===== src/rtl/fsm_input_cond_if.sv =====
`default_nettype none
// ============================================================================
//  Module   : fsm_input_cond_if
//  Brief    : Raw-input / conditioned-output bundle between the input
//             conditioner and its surroundings (raw pins in, clean x/y out).
//  Revision : 1.0 - initial release
// ============================================================================
interface fsm_input_cond_if;

  logic x_raw;   // raw asynchronous x input
  logic y_raw;   // raw asynchronous y input
  logic x;       // committed x level
  logic y;       // committed y level
  logic x_rise;  // one-cycle strobe, x 0->1
  logic y_rise;  // one-cycle strobe, y 0->1
  logic upd;     // one-cycle strobe, {x,y} changed

  // Environment side: drives the raw pins, observes the conditioned levels.
  modport master (
    output x_raw, y_raw,
    input  x, y, x_rise, y_rise, upd
  );

  // Conditioner side: samples the raw pins, drives the conditioned levels.
  modport slave (
    input  x_raw, y_raw,
    output x, y, x_rise, y_rise, upd
  );

endinterface
`default_nettype wire


===== src/rtl/fsm_input_cond.sv =====
`default_nettype none
// ============================================================================
//  Module   : fsm_input_cond
//  Brief    : Two-channel synchroniser + debouncer feeding the fsm block.
//             Both channels are committed jointly so that near-simultaneous
//             raw changes reach the FSM as a single combined transition.
//  Revision : 1.0 - initial release
// ============================================================================
module fsm_input_cond #(
  parameter int DB_CYCLES = 16
) (
  input  wire logic        clk,
  input  wire logic        rst,
  fsm_input_cond_if.slave  bus
);

  // Counter width is derived from DB_CYCLES; at least one bit is kept so the
  // degenerate DB_CYCLES=1 case still has a legal vector.
  localparam int              CW      = (DB_CYCLES > 1) ? $clog2(DB_CYCLES) : 1;
  localparam logic [CW-1:0]   CNT_MAX = CW'(DB_CYCLES - 1);

  // Channel index 1 carries x, index 0 carries y, so {x,y} maps onto [1:0].
  logic [1:0] raw;
  logic [1:0] cand;
  logic [1:0] stable;

  assign raw = {bus.x_raw, bus.y_raw};

  generate
    for (genvar g = 0; g < 2; g++) begin : g_ch
      logic          s1_q;
      logic          s2_q;
      logic          cand_q;
      logic          cand_d;
      logic [CW-1:0] cnt_q;
      logic [CW-1:0] cnt_d;

      // Two-flop synchroniser followed by the candidate/count registers.
      always_ff @(posedge clk) begin
        if (rst) begin
          s1_q   <= 1'b0;
          s2_q   <= 1'b0;
          cand_q <= 1'b0;
          cnt_q  <= '0;
        end else begin
          s1_q   <= raw[g];
          s2_q   <= s1_q;
          cand_q <= cand_d;
          cnt_q  <= cnt_d;
        end
      end

      // Any mismatch restarts the count; a matching level counts up and
      // saturates at CNT_MAX so a long-stable channel stays stable.
      always_comb begin
        cand_d = cand_q;
        cnt_d  = cnt_q;
        if (s2_q != cand_q) begin
          cand_d = s2_q;
          cnt_d  = '0;
        end else if (cnt_q < CNT_MAX) begin
          cnt_d  = cnt_q + 1'b1;
        end
      end

      assign cand[g]   = cand_q;
      assign stable[g] = (s2_q == cand_q) && (cnt_q == CNT_MAX);
    end
  endgenerate

  logic [1:0] out_q;
  logic [1:0] out_d;
  logic [1:0] rise_q;
  logic [1:0] rise_d;
  logic       upd_q;
  logic       upd_d;
  logic       commit;

  // A commit needs both channels settled; a chattering channel deliberately
  // holds back the other one so the FSM never sees a split transition.
  assign commit = (&stable) && (cand != out_q);

  // Next committed levels and the single-cycle strobes.
  always_comb begin
    out_d  = out_q;
    rise_d = 2'b00;
    upd_d  = 1'b0;
    if (commit) begin
      out_d  = cand;
      rise_d = cand & ~out_q;
      upd_d  = 1'b1;
    end
  end

  // Output registers; every output is flop-driven.
  always_ff @(posedge clk) begin
    if (rst) begin
      out_q  <= 2'b00;
      rise_q <= 2'b00;
      upd_q  <= 1'b0;
    end else begin
      out_q  <= out_d;
      rise_q <= rise_d;
      upd_q  <= upd_d;
    end
  end

  assign bus.x      = out_q[1];
  assign bus.y      = out_q[0];
  assign bus.x_rise = rise_q[1];
  assign bus.y_rise = rise_q[0];
  assign bus.upd    = upd_q;

endmodule
`default_nettype wire


===== src/flat_wrapper.sv =====
// flat-port wrapper written by rule: the top's interface ports become plain ports
module fsm_input_cond_flat 
#(
  parameter int DB_CYCLES = 16
)
  (clk, rst, bus_x_raw, bus_y_raw, bus_x, bus_y, bus_x_rise, bus_y_rise, bus_upd);
  fsm_input_cond_if bus_i ();
  input  wire logic clk;
  input  wire logic rst;
  input wire logic [$bits(bus_i.x_raw)-1:0] bus_x_raw;
  input wire logic [$bits(bus_i.y_raw)-1:0] bus_y_raw;
  output wire logic [$bits(bus_i.x)-1:0] bus_x;
  output wire logic [$bits(bus_i.y)-1:0] bus_y;
  output wire logic [$bits(bus_i.x_rise)-1:0] bus_x_rise;
  output wire logic [$bits(bus_i.y_rise)-1:0] bus_y_rise;
  output wire logic [$bits(bus_i.upd)-1:0] bus_upd;
  assign bus_i.x_raw = bus_x_raw;
  assign bus_i.y_raw = bus_y_raw;
  assign bus_x = bus_i.x;
  assign bus_y = bus_i.y;
  assign bus_x_rise = bus_i.x_rise;
  assign bus_y_rise = bus_i.y_rise;
  assign bus_upd = bus_i.upd;
  fsm_input_cond #(.DB_CYCLES(DB_CYCLES)) u_core (.clk(clk), .rst(rst), .bus(bus_i));
endmodule

===== config.mk =====
export PLATFORM = asap7
export DESIGN_NAME = fsm_input_cond_flat
export DESIGN_NICKNAME = d
export VERILOG_FILES = /design/src/rtl/fsm_input_cond_if.sv /design/src/rtl/fsm_input_cond.sv /design/src/flat_wrapper.sv
export SDC_FILE = /design/constraint.sdc
export NUM_CORES = 1
export LEC_CHECK = 0
export CAP_MARGIN = 20
export CORE_MARGIN = 2.5
export CORE_UTILIZATION = 30
export CORNER = BC
export DETAILED_ROUTE_END_ITERATION = 7
export DONT_BUFFER_PORTS = 1
export GPL_TIMING_DRIVEN = 0
export MAX_ROUTING_LAYER = M5
export PLACE_DENSITY = 0.48
export SYNTH_ARGS = -nofsm -noshare
export SYNTH_HDL_FRONTEND = slang
export SYNTH_SLANG_ARGS = --single-unit
export TNS_END_PERCENT = 10

===== constraint.sdc =====
# times in ps, capacitances in fF
create_clock -name clk -period 345 [get_ports clk]
set_clock_uncertainty 15 [all_clocks]
set_input_delay 69 -clock clk [delete_from_list [all_inputs] [get_ports clk]]
set_output_delay 69 -clock clk [all_outputs]
set_load 2 [all_outputs]

======== Word-level counts from Yosys, hierarchy flattened ========
Cells that the tools add are included.
word-level totals
  register bits ........................... 19
  input port bits ......................... 4
  output and inout bits ................... 5
  word-level logic and storage cells ...... 33
cells by class
  add/subtract/negate cells ............... 2
  magnitude comparators ................... 2
  equal/unequal tests ..................... 7
  multiplexer cells ....................... 1
  bitwise operators ....................... 3
  reductions and logical operators ........ 7
operators by type and width
  cell                 count
  $add 4x1->4 const B  2
  $eq 4x4->1 const B   2
  $lt 4x4->1 const B   2
  $reduce_or 2->1      3
  $logic_and 1x1->1    3
  $and 2x2->2          1
  $eq 1x1->1           2
  $ne 1x1->1           2
  $ne 2x2->1           1
  $not 2->2            1
  $reduce_and 2->1     1
  $mux 1               1
  $not 1->1            1

======== Longest topological paths before layout ========
Gate-level depths: netlist (run 1).
  word-level depth ........................ 6
  depth in mapped cells ................... 5
  gate-level depth less buffers ........... 4

======== Worst setup path after synthesis (run 1) ========
Ideal clock, no wire load.
  path type ............................... reg2reg
  from .................................... register u_core.g_ch[0].cnt_q[1]
  to ...................................... register u_core.rise_q[1]
  data arrival time ....................... 147.3 ps
  required time ........................... 314.6 ps
  path slack .............................. 167.3 ps
  stages on the path, launching flop included .. 5
  path buffers ............................ 0
  clock period less this slack ............ 177.7 ps
  cell sequence ........................... DFFHQNx1 -> OR3x1 -> NOR2x1 -> AND5x2 -> AND4x2
on the way
  word-level cells in the longest chain between the ends .. 6
ends and longest elaborated chain
  what                              line                   source
  from (decl)                       fsm_input_cond.sv:35   logic [CW-1:0] cnt_q;
  from (signal assigned)            fsm_input_cond.sv:49   cnt_q <= cnt_d;
  $eq 4x4->1                        fsm_input_cond.sv:67   assign stable[g] = (s2_q == cand_q) && (cnt_q == CNT_MAX);
  $logic_and 1x1->1                 fsm_input_cond.sv:67
  $reduce_and 2->1                  fsm_input_cond.sv:81   assign commit = (&stable) && (cand != out_q);
  $logic_and 1x1->1                 fsm_input_cond.sv:81
  $not 1->1 (no source line)        --
  $reduce_or 2->1 (no source line)  --
  to (signal assigned)              fsm_input_cond.sv:103  rise_q <= rise_d;
  to (decl)                         fsm_input_cond.sv:73   logic [1:0] rise_q;
Every way passes these cells.
A chain may end at the register's enable or synchronous reset.

======== Worst setup path in the final report (run 1) ========
Same ends and word-level chain as after synthesis.

==> impl_metrics.toml, run 1 <==
[route]
finalWirelength_um = 168
postRouteAntennaNets = 0
drcViolationCount = 0
via_per_inst = 4.99
vias = 654
drtIter0Drc = 18
wl_per_cell_um = 1.28
dr.pass1.iters = 2

[sta]
period_share_pct = 53.5
rsz0062_at_grt = "false"
relSlewSlack_pct = 86.4
timing.fmax_mhz = 5410
finalSetupTns_ps = 0
setup_viol = 0
worst_slew_pin_slew_ps = 43.4
finalMaxSlewViolations = 0
worst_hold_slack_ps = 15.8
min_period_ps = 185
finalHoldViolations = 0

[clock_tree]
cts-htree-levels = 1
ctsResizeCount = 0
clock_latency_ps = 35
cts_tree = "done"
numCtsBuffers = 3
cts_root_buf = "BUFx2"
clock_path_buffers = 2
ctsHoldBuffers = 0
cts_sinks = 19
cts_setup_buffers = 0
clkTransAtPathRegs_ps = 27

[setup_path]
worstSetupPathType = "reg2reg"
cp_slowest_cell = "DFFHQNx1"
r2r_start = "u_core.g_ch[0].cnt_q[1]"
max_stage_delay_ps = 54
crit_start = "u_core.g_ch[0].cnt_q[1]"
critical_path_required_ps = 358
critPathLaunchType = "flop"
cp.arrival_ps = 197
end_kind = "flop"
path_cells = "OR3x1, NOR2x1, AND5x2, AND4x2"
path_max_fanout = 6

[place]
place_congestion = 0.489
place.port_buffers = 0
dp_hpwl_um = 133
placed_cell_area_um2 = 12.8

[synth]
synth_cell_types = 21
postSynthNetCount = 87
syn-instance-count = 83
ys.flop_type = "DFFHQNx1"
syn_avg_cell_area_um2 = 0.139
ys_seq_area_share_pct = 47.9
synth_common_cells = "DFFHQNx1 (19), INVx1 (13), NOR2x1 (9), OR4x1 (6), OR3x1 (5)"
synth_top_area_share_pct = 47.9
yosysTopAreaCell = "DFFHQNx1"
async_reset_ff_share_pct = 0
syn_area_um2 = 11.6
synth.area.top_cells = "DFFHQNx1 (48%), NOR2x1 (6.8%), OR4x1 (5.3%)"
yosysMostFrequentCell = "DFFHQNx1"
yosys_warnings = 1
synth-seq-cells = 19

[floorplan]
die_w_um = 11.2
core_um2 = 36.6
die_area_um2 = 126
start_util_pct = 31.6
rows = 22
ios = 9
die_y_um = 11.2

[global_route]
gr-total-overflow = 0
grt_max_degree = 13
grt_pass1_vias = 638
grt_pass1_wl_um = 272
grtUsageTotal_pct = 2.38

[power_and_ir_drop]
max-vdd-ir-drop_mv = 2.68
p_per_area_nw_per_um2 = 13500
total_leakage_power_nw = 7.43

[finish]
fin_util_pct = 36.9
final_nets = 92
drive_gt1_share_pct = 25.3
final_area_um2 = 13.5
diodes = 0
areaGrowthSynthToFinish_pct = 16.8

[run_status]
outcome = "finished, final reports clean"

[worst_hold_path]
timing.hold.worst.start = "bus_x_raw"
hold_class = "in2reg"

[flow_run]
drv_cap = 0
==> through the flow <==
stage                     worst slack (ps)  instances  power (W)
final                                  160        131   0.000182
after floorplan                        167         83   0.000105
after CTS                              158        131   0.000184
after detailed placement               159        127   0.000106
after global routing                   155        131   0.000187
after global placement                 159        127   0.000106
==> final cells by class <==
class | count | area, µm²
tap | 44 | 1.28
inverter | 13 | 0.569
clock buffer | 4 | 0.656
sequential | 19 | 5.54
fill | 181 | 23.1
multi-input combinational | 49 | 5.23
buffer | 2 | 0.219
==> state kept, by name, indices dropped and copies added, names as in the netlist <==
signal and count:
u_core.out_q 2, u_core.g_ch.s2_q 2, u_core.bus.upd 1, u_core.g_ch.s1_q 2, u_core.g_ch.cand_q 2, u_core.g_ch.cnt_q 8
u_core.rise_q 2
==> final timing paths <==
| path | slack (ps) | depth (start not counted) | endpoint |
|---|---|---|---|
| max | 160 | 4 | u_core.rise_q[1] |
| max reg2reg | 160 | 4 | u_core.rise_q[1] |
| min | 16 | 1 | u_core.g_ch[1].s1_q |
| min reg2reg | 19 | 1 | u_core.g_ch[0].s2_q |
==> where the power goes <==
group	switching (W)	total [W]	internal [W]
Clock	0.0000290	0.0000793	0.0000503
Sequential	0.00000415	0.0000902	0.0000861
Combinational	0.00000598	0.0000124	0.00000640
==> placed cells by master, fill, tap and decap left out, types with 2 or more instances in the layout <==
cell type | Yosys | layout
OAI21x1 | 4 | 4
AOI21x1 | 2 | 2
DFFHQNx1 | 19 | 19
AO21x1 | 2 | 2
INVx1 | 13 | 13
OR3x1 | 5 | 5
NOR2x1 | 9 | 9
OR2x2 | 3 | 3
BUFx2 | 1 | 4
XOR2x2 | 2 | 2
AND3x1 | 3 | 3
XNOR2x2 | 2 | 2
AND2x2 | 4 | 4
OR4x1 | 6 | 6
AND4x2 | 2 | 2
==> critical path, delay by kind of cell (launching register included) <==
kind             cells  cell delay [ps]
AND/OR/NAND/NOR      4              106
flip-flops           1               54
==> metal layers <==
metal	vias to the layer above	GRT usage [%]	wire [µm]
M2	348	3.05	61
M7	-	-	0
M1	281	-	-
M5	0	1.02	9
M4	7	2.15	24
M3	18	2.99	72
M6	0	-	0
==> kinds of logic after synthesis <==
logic type,count (synthesis),share of synthesized area (%)
XOR/XNOR,4,5.55
AND/OR/NAND/NOR,34,28.8
AO/OA/AOI/OAI,11,11.0
flip-flops,19,47.9
buffers and inverters,15,6.81
(Power assumes the default switching activity.)
==> run 2: changes to the inputs <==
Settings changed: ABC_AREA set to 1.
Clock period 345 ps to 180 ps, I/O delays scaled along.
==> run 2 against run 1 <==
Effect of this change: wire length decreased by 12%; core utilization is the same; via count is 11% lower; critical path depth grew 2; clock power decreased by 1%; combinational power grew 120%; setup slack worse by 140 ps; global-route usage fell by 0.26 points; cell area stayed put; count of clock-buffer cells in the layout is the same.
==> impl_metrics.toml, run 2 <==
[synth]
syn-instance-count = 82
yosysTopAreaCell = "DFFHQNx1"
yosys_warnings = 1
ys.flop_type = "DFFHQNx1"
syn_area_um2 = 11.6
syn_avg_cell_area_um2 = 0.142
synth_common_cells = "DFFHQNx1 (19), INVx1 (14), NOR2x1 (14), AND2x2 (6), OA21x2 (6)"
synth.area.top_cells = "DFFHQNx1 (48%), NOR2x1 (11%), INVx1 (5.3%)"
ys_seq_area_share_pct = 47.6
postSynthNetCount = 86
synth_cell_types = 17
synth-seq-cells = 19
synth_top_area_share_pct = 47.6
yosysMostFrequentCell = "DFFHQNx1"
async_reset_ff_share_pct = 0

[place]
placed_cell_area_um2 = 12.9
place.port_buffers = 0
dp_hpwl_um = 118
place_congestion = 0.482

[clock_tree]
cts_sinks = 19
numCtsBuffers = 3
cts_tree = "done"
clock_latency_ps = 34
cts-htree-levels = 1
clkTransAtPathRegs_ps = 24
clock_path_buffers = 2
cts_root_buf = "BUFx2"

[global_route]
grt_max_degree = 11
grtUsageTotal_pct = 2.12
gr-total-overflow = 0
grt_pass1_vias = 591
grt_pass1_wl_um = 255

[finish]
final_area_um2 = 13.5
areaGrowthSynthToFinish_pct = 16.0
largest-register = "u_core.g_ch.cnt_q"
final_nets = 95
fill_cells = 177
drive_gt1_share_pct = 38.9
diodes = 0
layout_commonest_cell = "DFFHQNx1"
largest_reg_flops = 8
mostFrequentLayoutCells = "DFFHQNx1 (19), INVx1 (14), NOR2x1 (14)"

[setup_path]
crit_start = "u_core.g_ch[0].cnt_q[0]"
r2r-end = "u_core.rise_q[1]"
end_kind = "flop"
critical_path_required_ps = 200
critPathLaunchType = "flop"
cp.arrival_ps = 180
reg2reg_slack_ps = 20
path_max_fanout = 5
worstSetupPathType = "reg2reg"
reg2reg_depth = 6
endpoint = "u_core.rise_q[1]"
r2r_start = "u_core.g_ch[0].cnt_q[0]"

[sta]
relSlewSlack_pct = 89.0
finalMaxSlewViolations = 0
timing.fmax_mhz = 6230
period_share_pct = 89.1
rsz0062_at_grt = "false"
finalSetupTns_ps = 0
finalHoldViolations = 0
setup_viol = 0
min_period_ps = 160
worst_slew_pin_slew_ps = 35.1

[route]
vias = 580
drcViolationCount = 0
drtIter0Drc = 10
postRouteAntennaNets = 0
wl_per_cell_um = 1.10
wl_m2_um = 64
dr.pass1.iters = 2
finalWirelength_um = 148
via_per_inst = 4.33
wl_m3_um = 64
wl_m4_um = 14

[power_and_ir_drop]
seq_power_share_pct = 61.9
total_leakage_power_nw = 7.69
max-vdd-ir-drop_mv = 3.56
intPower_w = 0.000209
clkPwrFrac_pct = 28.4
p_per_area_nw_per_um2 = 20500
switchingPower_w = 0.0000674
total_power_w = 0.000277
p_comb_share_pct = 9.7
p_sw_share_pct = 24.3

[floorplan]
rows = 22
core_um2 = 36.6
die_y_um = 11.2
start_util_pct = 31.8
die_area_um2 = 126
ios = 9
die_w_um = 11.2

[run_status]
outcome = "finished, final reports clean"

[worst_hold_path]
hold_class = "in2reg"

[flow_run]
drv_cap = 0
run 2: cell types whose count changed in the layout (fill, tap and decap cells not counted), sizes merged, moves of 2 or more:
cell / delta
OR2: -3
AOI21: -2
AND4: -2
NOR2: +8
NAND2: +4
OR4: -6
OR3: -5
AND3: -2
BUF: +3
OA21: +5
AND2: +4
run 2: final cells by class:
cell class	instances	area (µm²)	area share [%]
Buffer	1	0.102	0.756
Inverter	14	0.612	4.54
Tap cell	44	1.28	9.50
Timing Repair Buffer	4	0.292	2.16
Multi-Input combinational cell	48	5.38	39.8
Sequential cell	19	5.54	41.0
Clock buffer	4	0.292	2.16
run 2: critical path: stages, from the launching register on:
cell	delay [ps]
DFFHQNx1	50
NOR2x2	19
NAND2x2	14
NOR2x1	15
NAND3x2	19
NOR2x2	13
AND2x4	16
run 2: cells by family (layout without fill, tap and decap cells):
| logic type | Yosys count | after routing | share of synthesized area, % |
|---|---|---|---|
| simple gates | 32 | 32 | 29.3 |
| flops | 19 | 19 | 47.6 |
| compound gates | 11 | 11 | 10.0 |
| buf+inv | 15 | 23 | 6.14 |
| xor+xnor | 5 | 5 | 6.89 |
run 2: per-layer routing:
| layer | vias up | share of wire [%] | global-route usage [%] |
|---|---|---|---|
| M1 | 259 | - | - |
| M2 | 300 | 43 | 3.41 |
| M3 | 15 | 43 | 2.76 |
| M4 | 6 | 9.5 | 1.28 |
| M5 | 0 | 2.7 | 0.591 |
| M6 | 0 | 0 | - |
| M7 | - | 0 | - |
run 2: timing repair:
action / 4_1_cts / 5_1_grt
hold endpoints to repair: 2 / 0
setup buffers: 0 / 0
resized for setup: 0 / 0
hold buffers: 4 / 0
run 2: power by group through the flow:
stage	logic, W	clock network (W)	registers (W)
after floorplan	0.0000238	0	0.000177
after global placement	0.0000251	0	0.000178
after detailed placement	0.0000251	0	0.000178
after CTS	0.0000270	0.0000811	0.000172
after global routing	0.0000282	0.0000850	0.000172
final	0.0000269	0.0000785	0.000171
run 2: worst min-delay path by stage:
stage	from	end	slack [ps]	cells after the start
after floorplan	u_core.g_ch[0].s1_q	u_core.g_ch[0].s2_q	18	1
after global placement	u_core.g_ch[0].s1_q	u_core.g_ch[0].s2_q	18	1
after detailed placement	u_core.g_ch[0].s1_q	u_core.g_ch[0].s2_q	18	1
after CTS	rst	u_core.g_ch[0].s2_q	2	2
after global routing	rst	u_core.g_ch[1].cand_q	2	2
final	rst	u_core.g_ch[1].cand_q	2	2
run 2: stage by stage:
stage	hold WS (ps)	cells	worst slack, ps	util [%]
floorplan	17.7	82	23.7	-
global placement	18.5	126	17.0	35.3
detailed placement	18.3	126	16.2	35.3
CTS	1.77	134	16.8	36.9
global route	1.51	134	10.1	36.9
finish	1.98	134	19.5	36.9
==> run 3: changes to the inputs <==
Settings changed: ABC_AREA 1 to unset.
==> run 3 against run 2 <==
Effect of this change: via count up 24%; sequential cell count unchanged; total power up 29%; clock power up 94%; critical endpoint unchanged.
==> impl_metrics.toml, run 3 (same netlist as run 1, synthesis figures left out) <==
[run_status]
outcome = "finished, final reports clean"

[floorplan]
die_area_um2 = 126
start_util_pct = 31.6
die_y_um = 11.2
die_w_um = 11.2
core_um2 = 36.6
ios = 9
rows = 22

[clock_tree]
clkTransAtPathRegs_ps = 27
cts_tree = "done"
cts_sinks = 19
numCtsBuffers = 3
cts-htree-levels = 1
cts_root_buf = "BUFx2"
clock_latency_ps = 35
clock_path_buffers = 2

[setup_path]
critical_path_required_ps = 193
r2r-end = "u_core.rise_q[1]"
critPathLaunchType = "flop"
r2r_start = "u_core.g_ch[0].cnt_q[0]"
path_max_fanout = 5
end_kind = "flop"
cp.arrival_ps = 192
worstSetupPathType = "reg2reg"
reg2reg_slack_ps = 1
reg2reg_depth = 5

[place]
pre_cts_ws_ps = -6.14
place_congestion = 0.489
dp_hpwl_um = 133
place.port_buffers = 0
placed_cell_area_um2 = 12.8

[sta]
finalMaxSlewViolations = 0
finalSetupTns_ps = 0
timing.fmax_mhz = 5590
rsz0062_at_grt = "true"
setup_viol = 0
finalHoldViolations = 0
relSlewSlack_pct = 86.4
worst_slew_pin_slew_ps = 43.5
min_period_ps = 179
fin_ws_ps = 1.25
period_share_pct = 99.3

[route]
wl_m2_um = 68
via_per_inst = 4.94
drtIter0Drc = 21
postRouteAntennaNets = 0
wl_per_cell_um = 1.26
wl_m3_um = 86
drcViolationCount = 0
wl_m4_um = 23
dr.pass1.iters = 2
finalWirelength_um = 182
vias = 717

[finish]
final_area_um2 = 14.7
mostFrequentLayoutCells = "DFFHQNx1 (17), INVx1 (13), NOR2x1 (9), BUFx2 (9), BUFx3 (9)"
areaGrowthSynthToFinish_pct = 27.0
drive_gt1_share_pct = 37.6
diodes = 0
final_nets = 106
layout_commonest_cell = "DFFHQNx1"
largest_reg_flops = 8
fin_util_pct = 40.2
largest-register = "u_core.g_ch.cnt_q"

[global_route]
grt_max_degree = 13
gr-total-overflow = 0
grtUsageTotal_pct = 2.46
grt_pass1_vias = 661
grt_pass1_wl_um = 285

[worst_hold_path]
hold_class = "in2reg"
timing.hold.worst.start = "bus_y_raw"
whs_path_depth = 3
holdPathEnd = "u_core.g_ch[0].s1_q"

[power_and_ir_drop]
total_leakage_power_nw = 8.70
total_power_w = 0.000357
p_per_area_nw_per_um2 = 24300
max-vdd-ir-drop_mv = 5.19

[flow_run]
drv_cap = 0
run 3: power breakdown:
group | switching, W | internal, W | total [W]
Combinational | 0.0000148 | 0.0000182 | 0.0000330
Clock | 0.0000556 | 0.0000964 | 0.000152
Sequential | 0.00000668 | 0.000165 | 0.000172
run 3: worst max-delay path, cell delays in order, from the launching register on:
cell and delay [ps]:
DFFHQNx1 41, BUFx6f 15, OR3x1 25, NOR2x1 13
AND5x2 35, AND4x2 26
run 3: cell type report:
cell class	count	area, µm²
inverters	13	0.569
clock buffers	4	0.656
fillers	183	21.9
flip-flops and latches	19	5.57
multi-input cells	49	5.23
well taps	44	1.28
repair buffers	14	1.15
plain buffers	2	0.219
run 3: worst max-delay path by stage:
stage	depth (start not counted)	slack (ps)	startpoint	endpoint
after floorplan	4	2	u_core.g_ch[0].cnt_q[1]	u_core.rise_q[1]
after global placement	4	-6	u_core.g_ch[0].cnt_q[1]	u_core.rise_q[1]
after detailed placement	4	-6	u_core.g_ch[0].cnt_q[1]	u_core.rise_q[1]
after CTS	4	0.3	u_core.g_ch[1].cand_q	u_core.rise_q[1]
after global routing	5	-4	u_core.g_ch[0].cnt_q[0]	u_core.rise_q[1]
final	5	1	u_core.g_ch[0].cnt_q[0]	u_core.rise_q[1]
run 3: metrics by stage:
| step | hold WS (ps) | cells |
|---|---|---|
| floorplan | 17.8 | 83 |
| global placement | 18.7 | 127 |
| detailed placement | 18.6 | 127 |
| CTS | 4.96 | 138 |
| global route | 3.83 | 145 |
| finish | 6.19 | 145 |
run 3: per-layer routing:
metal / track usage [%] / up-vias / share of wire [%]
M1: - / 309 / -
M2: 3.22 / 386 / 37
M3: 3.29 / 15 / 47
M4: 2.12 / 7 / 13
M5: 0.787 / 0 / 2.7
M6: - / 0 / 0
M7: - / - / 0
run 3: repair_timing:
item                                    4_1_cts  5_1_grt
pin swaps                                     1        4
resized for setup                             1        1
endpoints found under the hold margin        12        0
setup buffers                                 2        7
hold buffers                                  5        0
endpoints found under the setup margin        2        2
